[src/rtl/uart_cmd_xcvr.sv]
// rtl/uart_cmd_xcvr.sv - full-duplex command-link UART with multi-word TX and checked RX
//
// Purpose:
//   TX side accepts a CMD_WORDS*DATA_BITS command on a valid/ready handshake and
//   sends it as back-to-back frames, most significant word first, each word LSB
//   first. RX side deserialises frames from the rx pin with mid-bit sampling and
//   reports every completed frame with a one-cycle rd_vld pulse plus an error
//   flag covering parity mismatch and a low first stop bit.
//
// Configuration macro:
//   UART_LOOPBACK_EN - when defined the RX synchroniser is fed from the internal
//                      tx line and the rx pin is ignored; tx is still driven.
//
// Ports:
//   clk      in   1          system clock
//   rst_n    in   1          asynchronous active-low reset
//   cmd_in   in   CMD_W      command; [CMD_W-1 -: DATA_BITS] is sent first
//   cmd_vld  in   1          command valid
//   cmd_rdy  out  1          transmitter idle and able to accept a command
//   tx       out  1          serial output, idle high
//   rx       in   1          serial input, asynchronous to clk
//   rd_vld   out  1          one-cycle pulse when rd_data/rd_err update
//   rd_data  out  DATA_BITS  last received word
//   rd_err   out  1          last received word had a parity or stop error

module uart_cmd_xcvr #(
    parameter int CLK_HZ    = 50000000,
    parameter int BAUD      = 115200,
    parameter int DATA_BITS = 8,
    parameter int CMD_WORDS = 2,
    parameter int PARITY    = 1,
    parameter int STOP_BITS = 1
) (
    input  logic                             clk,
    input  logic                             rst_n,
    input  logic [CMD_WORDS*DATA_BITS-1:0]   cmd_in,
    input  logic                             cmd_vld,
    output logic                             cmd_rdy,
    output logic                             tx,
    input  logic                             rx,
    output logic                             rd_vld,
    output logic [DATA_BITS-1:0]             rd_data,
    output logic                             rd_err
);

    localparam int CMD_W = CMD_WORDS * DATA_BITS;
    localparam int DIV   = CLK_HZ / BAUD;
    localparam int HALF  = DIV / 2;
    localparam int CNT_W = (DIV > 1) ? $clog2(DIV) : 1;
    localparam int IDX_W = $clog2(DATA_BITS);
    localparam int WC_W  = $clog2(CMD_WORDS + 1);

    localparam logic [CNT_W-1:0] CNT_LAST = CNT_W'(DIV - 1);
    localparam logic [CNT_W-1:0] CNT_MID  = CNT_W'(HALF - 1);
    localparam logic [IDX_W-1:0] IDX_LAST = IDX_W'(DATA_BITS - 1);
    localparam logic [WC_W-1:0]  WC_LAST  = WC_W'(CMD_WORDS - 1);
    // Odd parity: the parity bit is the inverse of the XOR of the data bits.
    localparam logic             PAR_ODD  = (PARITY == 1);

    typedef enum logic [2:0] {
        S_IDLE,
        S_START,
        S_DATA,
        S_PAR,
        S_STOP
    } state_t;

    // ------------------------------------------------------------------
    // Transmitter
    // ------------------------------------------------------------------
    state_t               tx_state;
    logic [CNT_W-1:0]     tx_cnt;
    logic [IDX_W-1:0]     tx_idx;
    logic [WC_W-1:0]      tx_wcnt;
    logic                 tx_stop_cnt;
    logic [CMD_W-1:0]     cmd_sh;
    logic [DATA_BITS-1:0] tx_data;
    logic                 tx_par;
    logic                 tx_r;
    logic                 cmd_rdy_r;
    logic                 tx_tick;
    logic [DATA_BITS-1:0] cmd_top;

    assign tx_tick = (tx_cnt == CNT_LAST);
    // Next word to send always sits in the top of the command shift register.
    assign cmd_top = cmd_sh[CMD_W-1 -: DATA_BITS];

    always_ff @(posedge clk or negedge rst_n) begin
        if (!rst_n) begin
            tx_state    <= S_IDLE;
            tx_cnt      <= '0;
            tx_idx      <= '0;
            tx_wcnt     <= '0;
            tx_stop_cnt <= 1'b0;
            cmd_sh      <= '0;
            tx_data     <= '0;
            tx_par      <= 1'b0;
            tx_r        <= 1'b1;
            cmd_rdy_r   <= 1'b1;
        end else begin
            // Bit-time counter free-runs in every active state and wraps at DIV-1,
            // so each state only has to react to tx_tick.
            if (tx_state != S_IDLE) begin
                tx_cnt <= tx_tick ? '0 : tx_cnt + 1'b1;
            end

            case (tx_state)
                S_IDLE: begin
                    if (cmd_vld && cmd_rdy_r) begin
                        cmd_sh    <= cmd_in;
                        tx_wcnt   <= '0;
                        tx_cnt    <= '0;
                        tx_r      <= 1'b0;
                        cmd_rdy_r <= 1'b0;
                        tx_state  <= S_START;
                    end
                end

                S_START: begin
                    if (tx_tick) begin
                        // Pull the next word out of the command and pre-compute
                        // its parity while the first data bit goes out.
                        tx_data  <= cmd_top;
                        tx_par   <= (^cmd_top) ^ PAR_ODD;
                        cmd_sh   <= cmd_sh << DATA_BITS;
                        tx_r     <= cmd_top[0];
                        tx_idx   <= '0;
                        tx_state <= S_DATA;
                    end
                end

                S_DATA: begin
                    if (tx_tick) begin
                        if (tx_idx == IDX_LAST) begin
                            if (PARITY != 0) begin
                                tx_r     <= tx_par;
                                tx_state <= S_PAR;
                            end else begin
                                tx_r        <= 1'b1;
                                tx_stop_cnt <= 1'b0;
                                tx_state    <= S_STOP;
                            end
                        end else begin
                            tx_idx  <= tx_idx + 1'b1;
                            tx_data <= tx_data >> 1;
                            tx_r    <= tx_data[1];
                        end
                    end
                end

                S_PAR: begin
                    if (tx_tick) begin
                        tx_r        <= 1'b1;
                        tx_stop_cnt <= 1'b0;
                        tx_state    <= S_STOP;
                    end
                end

                S_STOP: begin
                    if (tx_tick) begin
                        if ((STOP_BITS == 2) && !tx_stop_cnt) begin
                            tx_stop_cnt <= 1'b1;
                        end else if (tx_wcnt == WC_LAST) begin
                            cmd_rdy_r <= 1'b1;
                            tx_state  <= S_IDLE;
                        end else begin
                            // Next word starts straight away: no idle gap.
                            tx_wcnt  <= tx_wcnt + 1'b1;
                            tx_r     <= 1'b0;
                            tx_state <= S_START;
                        end
                    end
                end

                default: begin
                    tx_r      <= 1'b1;
                    cmd_rdy_r <= 1'b1;
                    tx_state  <= S_IDLE;
                end
            endcase
        end
    end

    assign tx      = tx_r;
    assign cmd_rdy = cmd_rdy_r;

    // ------------------------------------------------------------------
    // Receiver
    // ------------------------------------------------------------------
    logic rx_src;

`ifdef UART_LOOPBACK_EN
    logic unused_rx;
    assign unused_rx = rx;
    assign rx_src    = tx_r;
`else
    assign rx_src = rx;
`endif

    logic rx_meta;
    logic rx_sync;
    logic rx_prev;

    // Two-flop synchroniser plus one delayed copy for falling-edge detection.
    // All reset high so a reset never looks like a start bit.
    always_ff @(posedge clk or negedge rst_n) begin
        if (!rst_n) begin
            rx_meta <= 1'b1;
            rx_sync <= 1'b1;
            rx_prev <= 1'b1;
        end else begin
            rx_meta <= rx_src;
            rx_sync <= rx_meta;
            rx_prev <= rx_sync;
        end
    end

    state_t               rx_state;
    logic [CNT_W-1:0]     rx_cnt;
    logic [IDX_W-1:0]     rx_idx;
    logic [DATA_BITS-1:0] rx_sh;
    logic                 rx_par_err;
    logic                 rx_tick;
    logic                 rd_vld_r;
    logic [DATA_BITS-1:0] rd_data_r;
    logic                 rd_err_r;

    // The start bit is sampled after half a bit time to land mid-bit; every
    // later sample is one full bit time after the previous one.
    assign rx_tick = (rx_state == S_START) ? (rx_cnt == CNT_MID) : (rx_cnt == CNT_LAST);

    always_ff @(posedge clk or negedge rst_n) begin
        if (!rst_n) begin
            rx_state   <= S_IDLE;
            rx_cnt     <= '0;
            rx_idx     <= '0;
            rx_sh      <= '0;
            rx_par_err <= 1'b0;
            rd_vld_r   <= 1'b0;
            rd_data_r  <= '0;
            rd_err_r   <= 1'b0;
        end else begin
            rd_vld_r <= 1'b0;

            if (rx_state != S_IDLE) begin
                rx_cnt <= rx_tick ? '0 : rx_cnt + 1'b1;
            end

            case (rx_state)
                S_IDLE: begin
                    if (rx_prev && !rx_sync) begin
                        rx_cnt   <= '0;
                        rx_state <= S_START;
                    end
                end

                S_START: begin
                    if (rx_tick) begin
                        // Line back high at mid start bit: glitch, not a frame.
                        if (rx_sync) begin
                            rx_state <= S_IDLE;
                        end else begin
                            rx_idx     <= '0;
                            rx_par_err <= 1'b0;
                            rx_state   <= S_DATA;
                        end
                    end
                end

                S_DATA: begin
                    if (rx_tick) begin
                        rx_sh <= {rx_sync, rx_sh[DATA_BITS-1:1]};
                        if (rx_idx == IDX_LAST) begin
                            rx_state <= (PARITY != 0) ? S_PAR : S_STOP;
                        end else begin
                            rx_idx <= rx_idx + 1'b1;
                        end
                    end
                end

                S_PAR: begin
                    if (rx_tick) begin
                        rx_par_err <= (^rx_sh) ^ rx_sync ^ PAR_ODD;
                        rx_state   <= S_STOP;
                    end
                end

                S_STOP: begin
                    // Only the first stop bit is checked; leaving at its middle
                    // keeps us ready for a back-to-back start bit.
                    if (rx_tick) begin
                        rd_vld_r  <= 1'b1;
                        rd_data_r <= rx_sh;
                        rd_err_r  <= rx_par_err | ~rx_sync;
                        rx_state  <= S_IDLE;
                    end
                end

                default: begin
                    rx_state <= S_IDLE;
                end
            endcase
        end
    end

    assign rd_vld  = rd_vld_r;
    assign rd_data = rd_data_r;
    assign rd_err  = rd_err_r;

endmodule

[config.mk]
export PLATFORM = ihp-sg13g2
export DESIGN_NAME = uart_cmd_xcvr
export DESIGN_NICKNAME = d
export VERILOG_FILES = /design/src/rtl/uart_cmd_xcvr.sv
export SDC_FILE = /design/constraint.sdc
export NUM_CORES = 1
export LEC_CHECK = 0
export BUFFER_PORTS_ARGS = -buffer_cell sg13g2_buf_4
export CORE_MARGIN = 20
export CORE_UTILIZATION = 54
export DETAILED_ROUTE_END_ITERATION = 10
export GPL_TIMING_DRIVEN = 0
export PLACE_DENSITY = 0.78
export SKIP_LAST_GASP = 1
export SLEW_MARGIN = 15
export SYNTH_ARGS = -nofsm -noshare
export SYNTH_HDL_FRONTEND = slang
export SYNTH_SLANG_ARGS = --single-unit
export TNS_END_PERCENT = 100
[constraint.sdc]
create_clock -name clk -period 1.05 [get_ports clk]
set_input_delay 0.1575 -clock clk [delete_from_list [all_inputs] [get_ports clk]]
set_output_delay 0.1575 -clock clk [all_outputs]
set_load 0.005 [all_outputs]
**Word level (Yosys, flattened, before mapping)**

Index checks and enable logic that the tools add are counted.

- Shift-type cells: 0
- Mux-type cells: 62
- Add/subtract/negate cells: 5
- Bitwise operators: 6
- Magnitude comparators: 0
- Multiply operators: 0
- Equality and inequality tests: 31
- Reduce and logical (&&, ||, !) cells: 27
- Divide/modulo/power cells: 0

Operators by type and width:

| operator | count |
|---|---|
| 9-bit two-way mux | 8 |
| 3-bit two-way mux | 19 |
| 2-bit inequality test (second input constant) | 17 |
| 16-bit two-way mux | 2 |
| 16-bit one-hot mux with 2 select lines | 1 |
| 3-bit one-hot mux with 5 select lines | 2 |
| 8-bit two-way mux | 3 |
| 9-bit by 1-bit adder with 9-bit output (second input constant) | 2 |
| 9-bit == test (second input constant) | 2 |
| 6-bit AND reduction | 3 |
| 1-bit two-way mux | 16 |
| 8-bit one-hot mux with 2 select lines | 1 |
| 4-bit AND reduction | 4 |
| 8-bit XOR reduction | 2 |
| 3-bit by 2-bit == test with 1-bit output (second input constant) | 4 |
| 3-bit == test (second input constant) | 4 |
| 3-bit one-hot mux with 2 select lines | 2 |
| 2-bit nonzero test | 5 |
| 9-bit by 8-bit == test with 1-bit output (second input constant) | 1 |
| 2-bit two-way mux | 4 |
| 3-bit by 1-bit adder with 3-bit output (second input constant) | 2 |
| 3-bit by 1-bit == test with 1-bit output (second input constant) | 2 |
| 3-bit logical NOT | 2 |
| 2-bit AND reduction | 3 |
| 15 further kinds | 20 |

- Memory bits (read-only): 0
- Register bits: 81
- Bits in latches: 0
- Memories: 0
- Memory bits (writable): 0
- Logic and storage cells: 151
- Output and inout port bits: 12

**Depth between registers and ports, before layout**

Gate-level depths: netlist (run 1).

- Word-level depth: 6
- Gate-level depth with buffers: 8
- Gate-level depth less buffers: 6

**Worst setup path after synthesis (run 1)**

No wires, ideal clock.

- Path type: register -> register
- From: register rx_state[1]
- To: register rx_state[0]
- Path slack: -116 ps
- Period minus slack after synthesis: 1166 ps
- Path buffers: 0
- Data arrival time: 1047 ps
- Cell stages (with the launch flop): 7
- Path through: dfrbpq_1 -> nor2_1 -> and2_1 -> mux2_1 -> nor2_2 -> mux2_1 -> or2_1

- Longest elaborated chain between the ends: 4
- Elaborated cells on any way between the ends: 14
- Classes of those cells: 10 x eq/ne; 2 x mux; 2 x reduce/logical

Ends and longest elaborated chain:

| element | line | RTL |
|---|---|---|
| start, declared | 218 | `state_t rx_state;` |
| start signal, assigned | 274 | `rx_state <= (PARITY != 0) ? S_PAR : S_STOP;` |
| 3-bit by 1-bit == test with 1-bit output | 230, 249 |  |
| 1-bit two-way mux | 230 | `assign rx_tick = (rx_state == S_START) ? (rx_cnt == CNT_MID) : (rx_cnt == CNT_LAST);` |
| 2-bit inequality test (no line) | - |  |
| 6-bit AND reduction (no line) | - |  |

Several ways; a longest one is shown, not always the timed one.
A chain may end at the register's enable or synchronous reset.

**Worst setup path after layout (run 1)**

- From: register tx_cnt[2]
- To: register cmd_sh[9]

- Longest elaborated chain between the ends: 3

Ends and longest elaborated chain:

| element | line | RTL |
|---|---|---|
| start, declared | 72 | `logic [CNT_W-1:0] tx_cnt;` |
| start signal, assigned | 104 | `tx_cnt <= tx_tick ? '0 : tx_cnt + 1'b1;` |
| 9-bit == test | 84 | `assign tx_tick = (tx_cnt == CNT_LAST);` |
| 2-bit inequality test (no line) | - |  |
| 3-bit AND reduction (no line) | - |  |
| end signal, assigned | 110 | `cmd_sh <= cmd_in;` |
| end signal, assigned | 125 | `cmd_sh <= cmd_sh << DATA_BITS;` |
| end, declared | 76 | `logic [CMD_W-1:0] cmd_sh;` |

No other way between the ends.

==> reports/metrics.csv, run 1 <==
metric,value,unit
crit_chain,nand2b_2 -> or4_1 -> buf_8 -> nor2_2 -> nor2_2 -> buf_4 -> buf_8 -> mux2_2,
clockPowerShare,30.8,%
max-cap-violations,0,
synth_compound_area_share,10.8,%
synthMuxAreaShare,9.50,%
layout_setup_ws,-0.186,ns
start_util,57.2,%
synth_comb_area_leader,simple AND/OR/NAND/NOR gates,
critical_path_buf_inv_count,3,
violations,"max-fanout violations, negative setup slack",
fp.dieW,156,microns
clock_sinks,80,
coreArea,0.0126,sq mm
tightest_slew,0.252,ns
rsz0062_at_grt,yes,
antennaDiodeCount,0,
synth-simple-area-share,16.8,%
synthesis.nets,411,
dp_hpwl,8740,microns
dieArea,0.0242,sq mm
pwr-share-comb,6.9,%
gp_congestion,0.472,
ys_seq_area_share,54.3,%
period_minus_slack,1.24,ns
slew_violations,0,
ant_nets,0,
cp.required,1.27,ns
vias,3464,
p_seq_share,62.3,%
cp.arrival,1.46,ns
tap_cells,0,
worstPathMaxFanout,6,
max-clock-path-buffers,2,
grt_max_degree,17,
grt-ovfl-total,0,
p_sw_share,16.6,%
crit_type,flop to flop,
die_y,156,microns
p_switching,1.16,mW
p_per_area,727,mW/mm^2
relSlewSlack,90.0,%
ys_warn_count,1,
ir_worst_vdd,12.1,mV
grt_usage,7.96,%
grt_first_pass_wirelength,22000,microns
grt_pass1_vias,3429,
clk_latency,0.34,ns
critPathMaxStageDelay,0.22,ns
final_layout_size_suffix_gt1_share,30.8,%
synth_cells,391,
grt_antenna_before_repair,0,
netlist_area,0.00722,sq mm
run_status,finished with violations,
finish.net_count,566,
hp-class,input pin to flop,
finalCritPeriodShare,118,%
clk_pin_slew,0.03,ns
drv_fanout,1,
finalClockSkew,0.00253,ns
wl,14300,microns
end_kind,flop,
cts-htree-levels,4,
clockRootBuffer,buf_4,
postSynthAreaPerCell,18.5,sq um
synth_area_leaders,"dfrbpq_1 (54%), mux2_1 (7.3%), o21ai_1 (3.9%)",
fmax,0.809,GHz
yosysTopAreaCell,dfrbpq_1,
p_int,5.82,mW
drc,0,
yosysTopAreaCellShare,54.3,%
place_area,0.00792,sq mm
areaGrowthSynthToFinish,33.0,%
firstDrtPassIters,4,
final_area,0.00960,sq mm
hold_viol_final,0,
start_kind,flop,
yosysUniqueCellTypes,36,
wl_per_cell,25.6,microns
setup_viol,70,
floorplan.rows,29,
drt_iter0_markers,227,
cp_top_family,simple AND/OR/NAND/NOR gates,
synth_xor_area_share,4.02,%
portBuffers,31,
cts_buffers,17,
power,6.98,mW
ys_ff_latch,80,
power.leakage,273,nW
whs,0.0159,ns
slowest_stage,or4_1,
cts_tree,built,
drt-vias-per-instance,6.20,
pin_count,32,
## path summary, 6_finish.rpt
check	endpoint	cells past startpoint	from	slack, ns
worst min register to register	rx_sync	0	rx_meta	0.19
worst max-delay path	cmd_sh[9]	8	tx_cnt[2]	-0.19
worst max register to register	cmd_sh[9]	8	tx_cnt[2]	-0.19
max in group asynchronous	rx_sh[1]	4	rst_n	0.37
min in group asynchronous	tx_idx[2]	2	rst_n	0.20
worst min-delay path	cmd_sh[7]	3	cmd_in[7]	0.02
## cell type report
type / count / area [sq um]
multi-input cells: 267 / 3130
plain buffers: 11 / 154
fillers: 509 / 3030
clock buffers: 32 / 501
repair buffers: 139 / 1690
inverters: 30 / 171
flip-flops and latches: 80 / 3960
## power by group through the flow
stage                     Sequential [mW]  Combinational (mW)  Clock, mW
final                                4.35               0.480       2.15
after global placement               4.38               0.348          0
after CTS                            4.33               0.500       2.18
after detailed placement             4.38               0.388          0
after floorplan                      4.36               0.250          0
after global routing                 4.36               0.526       2.31
## cell families (layout without fill, tap and decap cells)
family | count (synthesis) | in the layout
compound gates | 79 | 79
xor+xnor | 20 | 20
buf+inv | 44 | 212
flops | 80 | 80
mux | 37 | 37
simple gates | 131 | 131
## registers in the layout, indices dropped and copies added (netlist names)
| name | cells |
|---|---|
| rx_state | 3 |
| tx_idx | 3 |
| rx_cnt | 9 |
| rd_err | 1 |
| tx_par | 1 |
| tx_cnt | 9 |
| rx_prev | 1 |
| rx_sh | 8 |
| rx_idx | 3 |
| tx_wcnt | 2 |
| tx_data | 7 |
| cmd_sh | 16 |
| tx_state | 3 |
| rx_sync | 1 |
| rx_meta | 1 |
| rx_par_err | 1 |
| cmd_rdy | 1 |
| rd_vld | 1 |
| rd_data | 8 |
| tx | 1 |
## placed cells by master, fill, tap and decap left out, types with 18 or more instances in the layout
master	n
buf_4	36
xnor2_1	19
nand3_1	18
buf_1	85
dfrbpq_2	21
dfrbpq_1	59
buf_2	18
inv_1	28
mux2_1	29
o21ai_1	31
buf_8	35
## Yosys cell counts, drive strengths merged
cell type / instances
mux2: 37
nand2b: 12
a22oi: 13
a21oi: 27
or2: 4
dfrbpq: 80
xnor2: 19
nand3b: 4
nand4: 11
a221oi: 2
nor2b: 19
nor4: 2
buf: 14
o21ai: 31
and4: 2
a21o: 6
inv: 30
and2: 5
nand2: 20
or4: 1
and3: 2
nor2: 25
xor2: 1
nor3: 6
nand3: 18
## worst reg2reg max path, stage delays in order, from the launching register on
cell      delay (ns)
dfrbpq_2        0.21
nand2b_2        0.13
or4_1           0.22
buf_8           0.10
nor2_2          0.09
nor2_2          0.07
buf_4           0.09
buf_8           0.08
mux2_2          0.14
## what timing repair did
action,CTS,global route
gates resized for setup,91,30
endpoints found under the hold margin,5,0
setup buffers,64,16
pin swaps,42,32
hold buffers,5,0
cloned,0,0
setup endpoints to repair,76,75
## through the flow
| stage | setup slack (ns) | cells | setup TNS (ns) | util [%] |
|---|---|---|---|---|
| floorplan | -0.0683 | 391 | -0.777 | - |
| global placement | -0.196 | 422 | -8.56 | 61.1 |
| detailed placement | -0.511 | 450 | -22.19 | 62.7 |
| CTS | -0.137 | 547 | -4.03 | 73.8 |
| global route | -0.242 | 559 | -11.27 | 76.0 |
| finish | -0.186 | 559 | -7.27 | 76.0 |
## per-layer routing
| metal | share of wire, % | wire length, microns | vias to the layer above | global-route usage [%] |
|---|---|---|---|---|
| Metal3 | 38 | 5440 | 104 | 10.9 |
| Metal2 | 58 | 8270 | 1616 | 22.3 |
| Metal4 | 4.3 | 610 | 0 | 0.0574 |
| Metal5 | 0 | 0 | - | 0 |
| Metal1 | - | - | 1744 | - |
(Power assumes the default switching activity.)
==> run 2, diff against run 1 <==
Settings changed: RECOVER_POWER from default to 100.
==> run 2 against run 1 <==
The run still ends with max-fanout violations, negative setup slack unresolved. Register-to-register slack hardly changed. Routed wire length is 0.31% higher. Largest cell class unchanged. Die area stayed put.
==> reports/metrics.csv, run 2 (synthesis results as in run 1) <==
metric,value,unit,change
run_status,finished with violations,,
violations,"max-fanout violations, negative setup slack",,
worstPathMaxFanout,6,,unchanged
largest_register,cmd_sh,,
whs,0.0181,ns,+0.00215 ns
end_kind,flop,,
dp_cells,450,,unchanged
relSlewSlack,89.7,%,-0.26 points
drt_iter0_markers,199,,-12%
cts_tree,built,,
pin_count,32,,unchanged
ant_nets,0,,unchanged
antennaDiodeCount,0,,unchanged
fp.dieW,156,microns,unchanged
tap_cells,0,,unchanged
clk_pin_slew,0.03,ns,about the same
grt_usage,7.96,%,unchanged
wl,14400,microns,+0.31%
hold_viol_final,0,,unchanged
power,6.98,mW,about the same
ir_worst_vdd,12.2,mV,+1.3%
finish.net_count,566,,unchanged
cts_buffers,17,,unchanged
slowest_stage,or4_1,,
cp.arrival,1.45,ns,about the same
firstDrtPassIters,4,,unchanged
crit_chain,nand2b_2 -> or4_1 -> buf_8 -> nor2_2 -> nor2_2 -> buf_4 -> buf_8 -> mux2_2,,
portBuffers,31,,unchanged
hold_start,cmd_in[7],,
die_y,156,microns,unchanged
vias,3475,,+0.32%
p_per_area,728,mW/mm^2,+0.16%
grt_pass1_vias,3429,,unchanged
cts-htree-levels,4,,unchanged
grt-ovfl-total,0,,unchanged
drv_fanout,1,,unchanged
reg.largest.list,"cmd_sh (16), rx_cnt (9), tx_cnt (9)",,
mostFrequentLayoutCells,"buf_1 (87), dfrbpq_1 (60), buf_8 (35)",,
final_common_cell,buf_1,,
tightest_slew,0.258,ns,+0.00641 ns
drt-vias-per-instance,6.22,,+0.32%
finalCoreUtilization,75.9,%,-0.13 points
coreArea,0.0126,sq mm,unchanged
grt_max_degree,17,,unchanged
place_ws,-0.511,ns,unchanged
start_util,57.2,%,unchanged
cp_top_family,simple AND/OR/NAND/NOR gates,,
finalClockSkew,0.00374,ns,+0.00121 ns
max-clock-path-buffers,2,,unchanged
slew_violations,0,,unchanged
fmax,0.809,GHz,about the same
largest_reg_flops,16,,unchanged
rsz0062_at_grt,yes,,
max-cap-violations,0,,unchanged
grt_first_pass_wirelength,22000,microns,unchanged
hp-class,input pin to flop,,
areaGrowthSynthToFinish,32.8,%,
clockRootBuffer,buf_4,,
clock_sinks,80,,unchanged
cp-startpoint,tx_cnt[2],,
clk_latency,0.34,ns,about the same
gp_congestion,0.472,,unchanged
layout_setup_ws,-0.186,ns,-0.000364 ns
floorplan.rows,29,,unchanged
cp.required,1.27,ns,about the same
critical_path_buf_inv_count,3,,unchanged
drc,0,,unchanged
finalCritPeriodShare,118,%,about the same
start_kind,flop,,
final_layout_size_suffix_gt1_share,27.9,%,-2.9 points
setup_viol,70,,unchanged
power.leakage,271,nW,-0.71%
r2r-start,tx_cnt[2],,
wl_per_cell,25.7,microns,+0.31%
period_minus_slack,1.24,ns,+0.000364 ns
dieArea,0.0242,sq mm,unchanged
crit_type,flop to flop,,
instances_no_fill,559,,unchanged
grt_antenna_before_repair,0,,unchanged
critPathMaxStageDelay,0.22,ns,about the same
dp_hpwl,8740,microns,unchanged
-- run 2: cell count changes in the layout (fill, tap and decap cells not counted), sizes merged --
| cell | previous run | this run |
|---|---|---|
| buf | 177 | 164 |
| dlygate4sd2 | 0 | 13 |
-- run 2: area by class of cell --
cell class                 instances  area, sq um
sequential                        80         3960
multi-input combinational        267         3130
fill                             512         3040
timing repair buffer             139         1680
clock buffer                      32          501
inverter                          30          171
buffer                            11          152
-- run 2: timing repair --
item / CTS / global route
resized for setup: 91 / 30
endpoints found under the hold margin: 5 / 0
setup buffers: 64 / 16
hold buffers: 5 / 0
setup endpoints to repair: 76 / 75
pin swaps: 42 / 32
-- run 2: worst paths after layout --
check | to | slack (ns) | cells after the start
setup / recovery | cmd_sh[9] | -0.19 | 8
hold / removal | cmd_sh[7] | 0.02 | 3
setup reg to reg | cmd_sh[9] | -0.19 | 8
hold reg to reg | rx_sync | 0.19 | 0
max in group asynchronous | rx_sh[1] | 0.30 | 4
min in group asynchronous | tx_idx[2] | 0.25 | 2
-- run 2: metrics by stage --
stage / TNS, ns / instance area [sq um]
3_5_place_dp: -22.19 / 7920
2_1_floorplan: -0.777 / 7270
6_report: -7.08 / 9590
5_1_grt: -11.31 / 9590
4_1_cts: -4.03 / 9320
3_3_place_gp: -8.56 / 7720
-- run 2: report_power, final --
part	internal (mW)	switching, mW
clock network	1.31	0.846
registers	4.26	0.0846
logic	0.243	0.233
total	5.82	1.16
-- run 2: worst register-to-register path: cells and delay by family, from the launching register on --
family | cells | stage delay, ns
buffers and inverters | 3 | 0.27
flip-flops | 1 | 0.21
multiplexers | 1 | 0.14
AND/OR/NAND/NOR | 4 | 0.51
-- run 2: routing by layer --
layer	global-route usage, %	routed length, microns
Metal2	22.3	8130
Metal3	10.9	5460
Metal4	0.0574	775
Metal5	0	0
==> run 3, diff against run 2 <==
Settings changed: CELL_PAD_IN_SITES_DETAIL_PLACEMENT from default to 0, CELL_PAD_IN_SITES_GLOBAL_PLACEMENT from default to 1, CORE_UTILIZATION 54 to 44, PLACE_DENSITY 0.78 to default, PLACE_DENSITY_LB_ADDON from default to 0.1.
==> run 3 against run 2 <==
The flow still finishes with violations (max-fanout violations, negative setup slack). Setup slack better by 0.040 ns. Clock-buffer cell count is the same. Register-to-register slack gained 0.04 ns. Worst hold slack gained 0.00063 ns. Clock skew rose by 0.0013 ns. Sequential share of layout area fell by 0.44 points. Global-route usage decreased by 1.5 points. Final cell count rose by 0.72%. First-iteration DRC count shrank 17%. Design area grew 1.0%. Non-clock buffer count rose by 4.
==> reports/metrics.csv, run 3 (synthesis results as in run 1) <==
metric,value,unit,change
run_status,finished with violations,,
violations,"max-fanout violations, negative setup slack",,
clk_latency,0.34,ns,about the same
crit_type,flop to flop,,
worstPathMaxFanout,4,,-2
start_kind,flop,,
drv_fanout,1,,unchanged
wl_metal3,5040,microns,-7.7%
ir_worst_vdd,8.52,mV,-30%
cp.required,1.27,ns,about the same
fmax,0.836,GHz,+3.3%
setup_tns,-6.66,ns,+0.419 ns
slew_violations,0,,unchanged
cp.arrival,1.42,ns,-0.03 ns
grt_usage,6.49,%,-1.5 points
setup_viol,71,,+1.4%
finalClockSkew,0.00505,ns,+0.00131 ns
period_minus_slack,1.20,ns,-0.0397 ns
tap_cells,0,,unchanged
portBuffers,31,,unchanged
largest_reg_flops,16,,unchanged
end_kind,flop,,
hp-class,input pin to flop,,
die_y,168,microns,+8.0%
clk_pin_slew,0.04,ns,about the same
antennaDiodeCount,0,,unchanged
drt_iter0_markers,166,,-17%
fillers,809,,+58%
max-clock-path-buffers,2,,unchanged
drc,0,,unchanged
tightest_slew,0.236,ns,-0.0219 ns
wl_per_cell,23.7,microns,-7.9%
wl_metal4,251,microns,-68%
dp_hpwl,8560,microns,-2.1%
grt_pass1_vias,3358,,-2.1%
mostFrequentLayoutCells,"buf_1 (86), dfrbpq_1 (61), buf_8 (41)",,
largest_register,cmd_sh,,
metal2_length,8020,microns,-1.4%
grt-ovfl-total,0,,unchanged
dp_cells,450,,unchanged
final_common_cell,buf_1,,
ant_nets,0,,unchanged
relSlewSlack,90.6,%,+0.87 points
wl,13300,microns,-7.3%
grt_first_pass_wirelength,21100,microns,-4.0%
start_util,45.3,%,-12 points
rsz0062_at_grt,yes,,
r2r-start,tx_cnt[6],,
vias,3319,,-4.5%
cts-htree-levels,4,,unchanged
layout_setup_ws,-0.147,ns,+0.0397 ns
cts_tree,built,,
cts_buffers,17,,unchanged
floorplan.rows,33,,+14%
clockRootBuffer,buf_4,,
hold_viol_final,0,,unchanged
reg.largest.list,"cmd_sh (16), rx_cnt (9), tx_cnt (9)",,
dieArea,0.0282,sq mm,+17%
power.leakage,465,nW,+72%
pin_count,32,,unchanged
areaGrowthSynthToFinish,34.2,%,
firstDrtPassIters,4,,unchanged
p_per_area,723,mW/mm^2,-0.66%
finish.net_count,570,,+0.71%
grt_antenna_before_repair,0,,unchanged
whs,0.0187,ns,+0.000635 ns
max-cap-violations,0,,unchanged
grt_max_degree,17,,unchanged
final_layout_size_suffix_gt1_share,25.9,%,-2.0 points
fp.dieW,168,microns,+8.0%
drt-vias-per-instance,5.90,,-5.2%
finalCritPeriodShare,114,%,-3.8 points
instances_no_fill,563,,+0.72%
coreArea,0.0159,sq mm,+26%
cp-startpoint,tx_cnt[6],,
power,7.01,mW,+0.35%
clock_sinks,80,,unchanged
gp_congestion,0.471,,-0.32%
hold_start,cmd_in[2],,
==> run 3: cell types whose count changed in the layout (fill, tap and decap cells not counted), moves of 2 or more <==
cell / delta
nand2_1: +2
nor2_2: -2
dlygate4sd3_1: +3
nor2_1: +2
nand2b_2: -2
buf_8: +6
nand2b_1: +2
nand2_2: -2
buf_2: -4
==> run 3: what timing repair did <==
item                       4_1_cts  5_1_grt
resized for setup               77       46
pin swaps                       32       29
setup endpoints to repair       76       75
setup buffers                   58       24
hold buffers                     5        3
hold endpoints to repair         5        3
==> run 3: critical path, cell delays in order, from the launching register on <==
cell and delay [ns]:
dfrbpq_2 0.18, nand3b_1 0.13, or4_1 0.24, buf_8 0.09, nor2_2 0.07, nor2_2 0.07, buf_8 0.09, buf_8 0.07
a22oi_1 0.09, inv_1 0.04
==> run 3: through the flow <==
stage	setup slack [ns]	area, sq um	util (%)
after floorplan	-0.0683	7270	-
after global placement	-0.280	7720	48.5
after detailed placement	-0.399	7920	49.7
after CTS	-0.115	9190	57.7
after global routing	-0.223	9680	60.8
final	-0.147	9680	60.8
==> run 3: final cells by class <==
cell class              count  area [sq um]  share of cell area [%]
plain buffers              11           167                    1.72
clock buffers              32           501                    5.17
inverters                  30           165                    1.71
multi-input cells         267          3090                    31.9
flip-flops and latches     80          3950                    40.8
repair buffers            143          1810                    18.7
==> run 3: worst paths after layout <==
kind                                     to  slack (ns)  depth (start not counted)
worst max-delay path              cmd_sh[0]       -0.15                          9
min in group asynchronous       tx_state[1]        0.20                          2
worst max register to register    cmd_sh[0]       -0.15                          9
worst min register to register      rx_sync        0.20                          0
max in group asynchronous        rd_data[1]        0.09                          5
worst min-delay path              cmd_sh[2]        0.02                          3
==> run 3: per-layer routing <==
| metal | part of all wire [%] | global-route usage, % |
|---|---|---|
| Metal2 | 60 | 17.5 |
| Metal3 | 38 | 9.46 |
| Metal4 | 1.9 | 0 |
| Metal5 | 0.075 | 0 |
==> run 3: report_power, final <==
group | switching, mW | internal, mW | total, mW
logic | 0.211 | 0.294 | 0.506
registers | 0.0821 | 4.26 | 4.35
clock network | 0.844 | 1.31 | 2.15
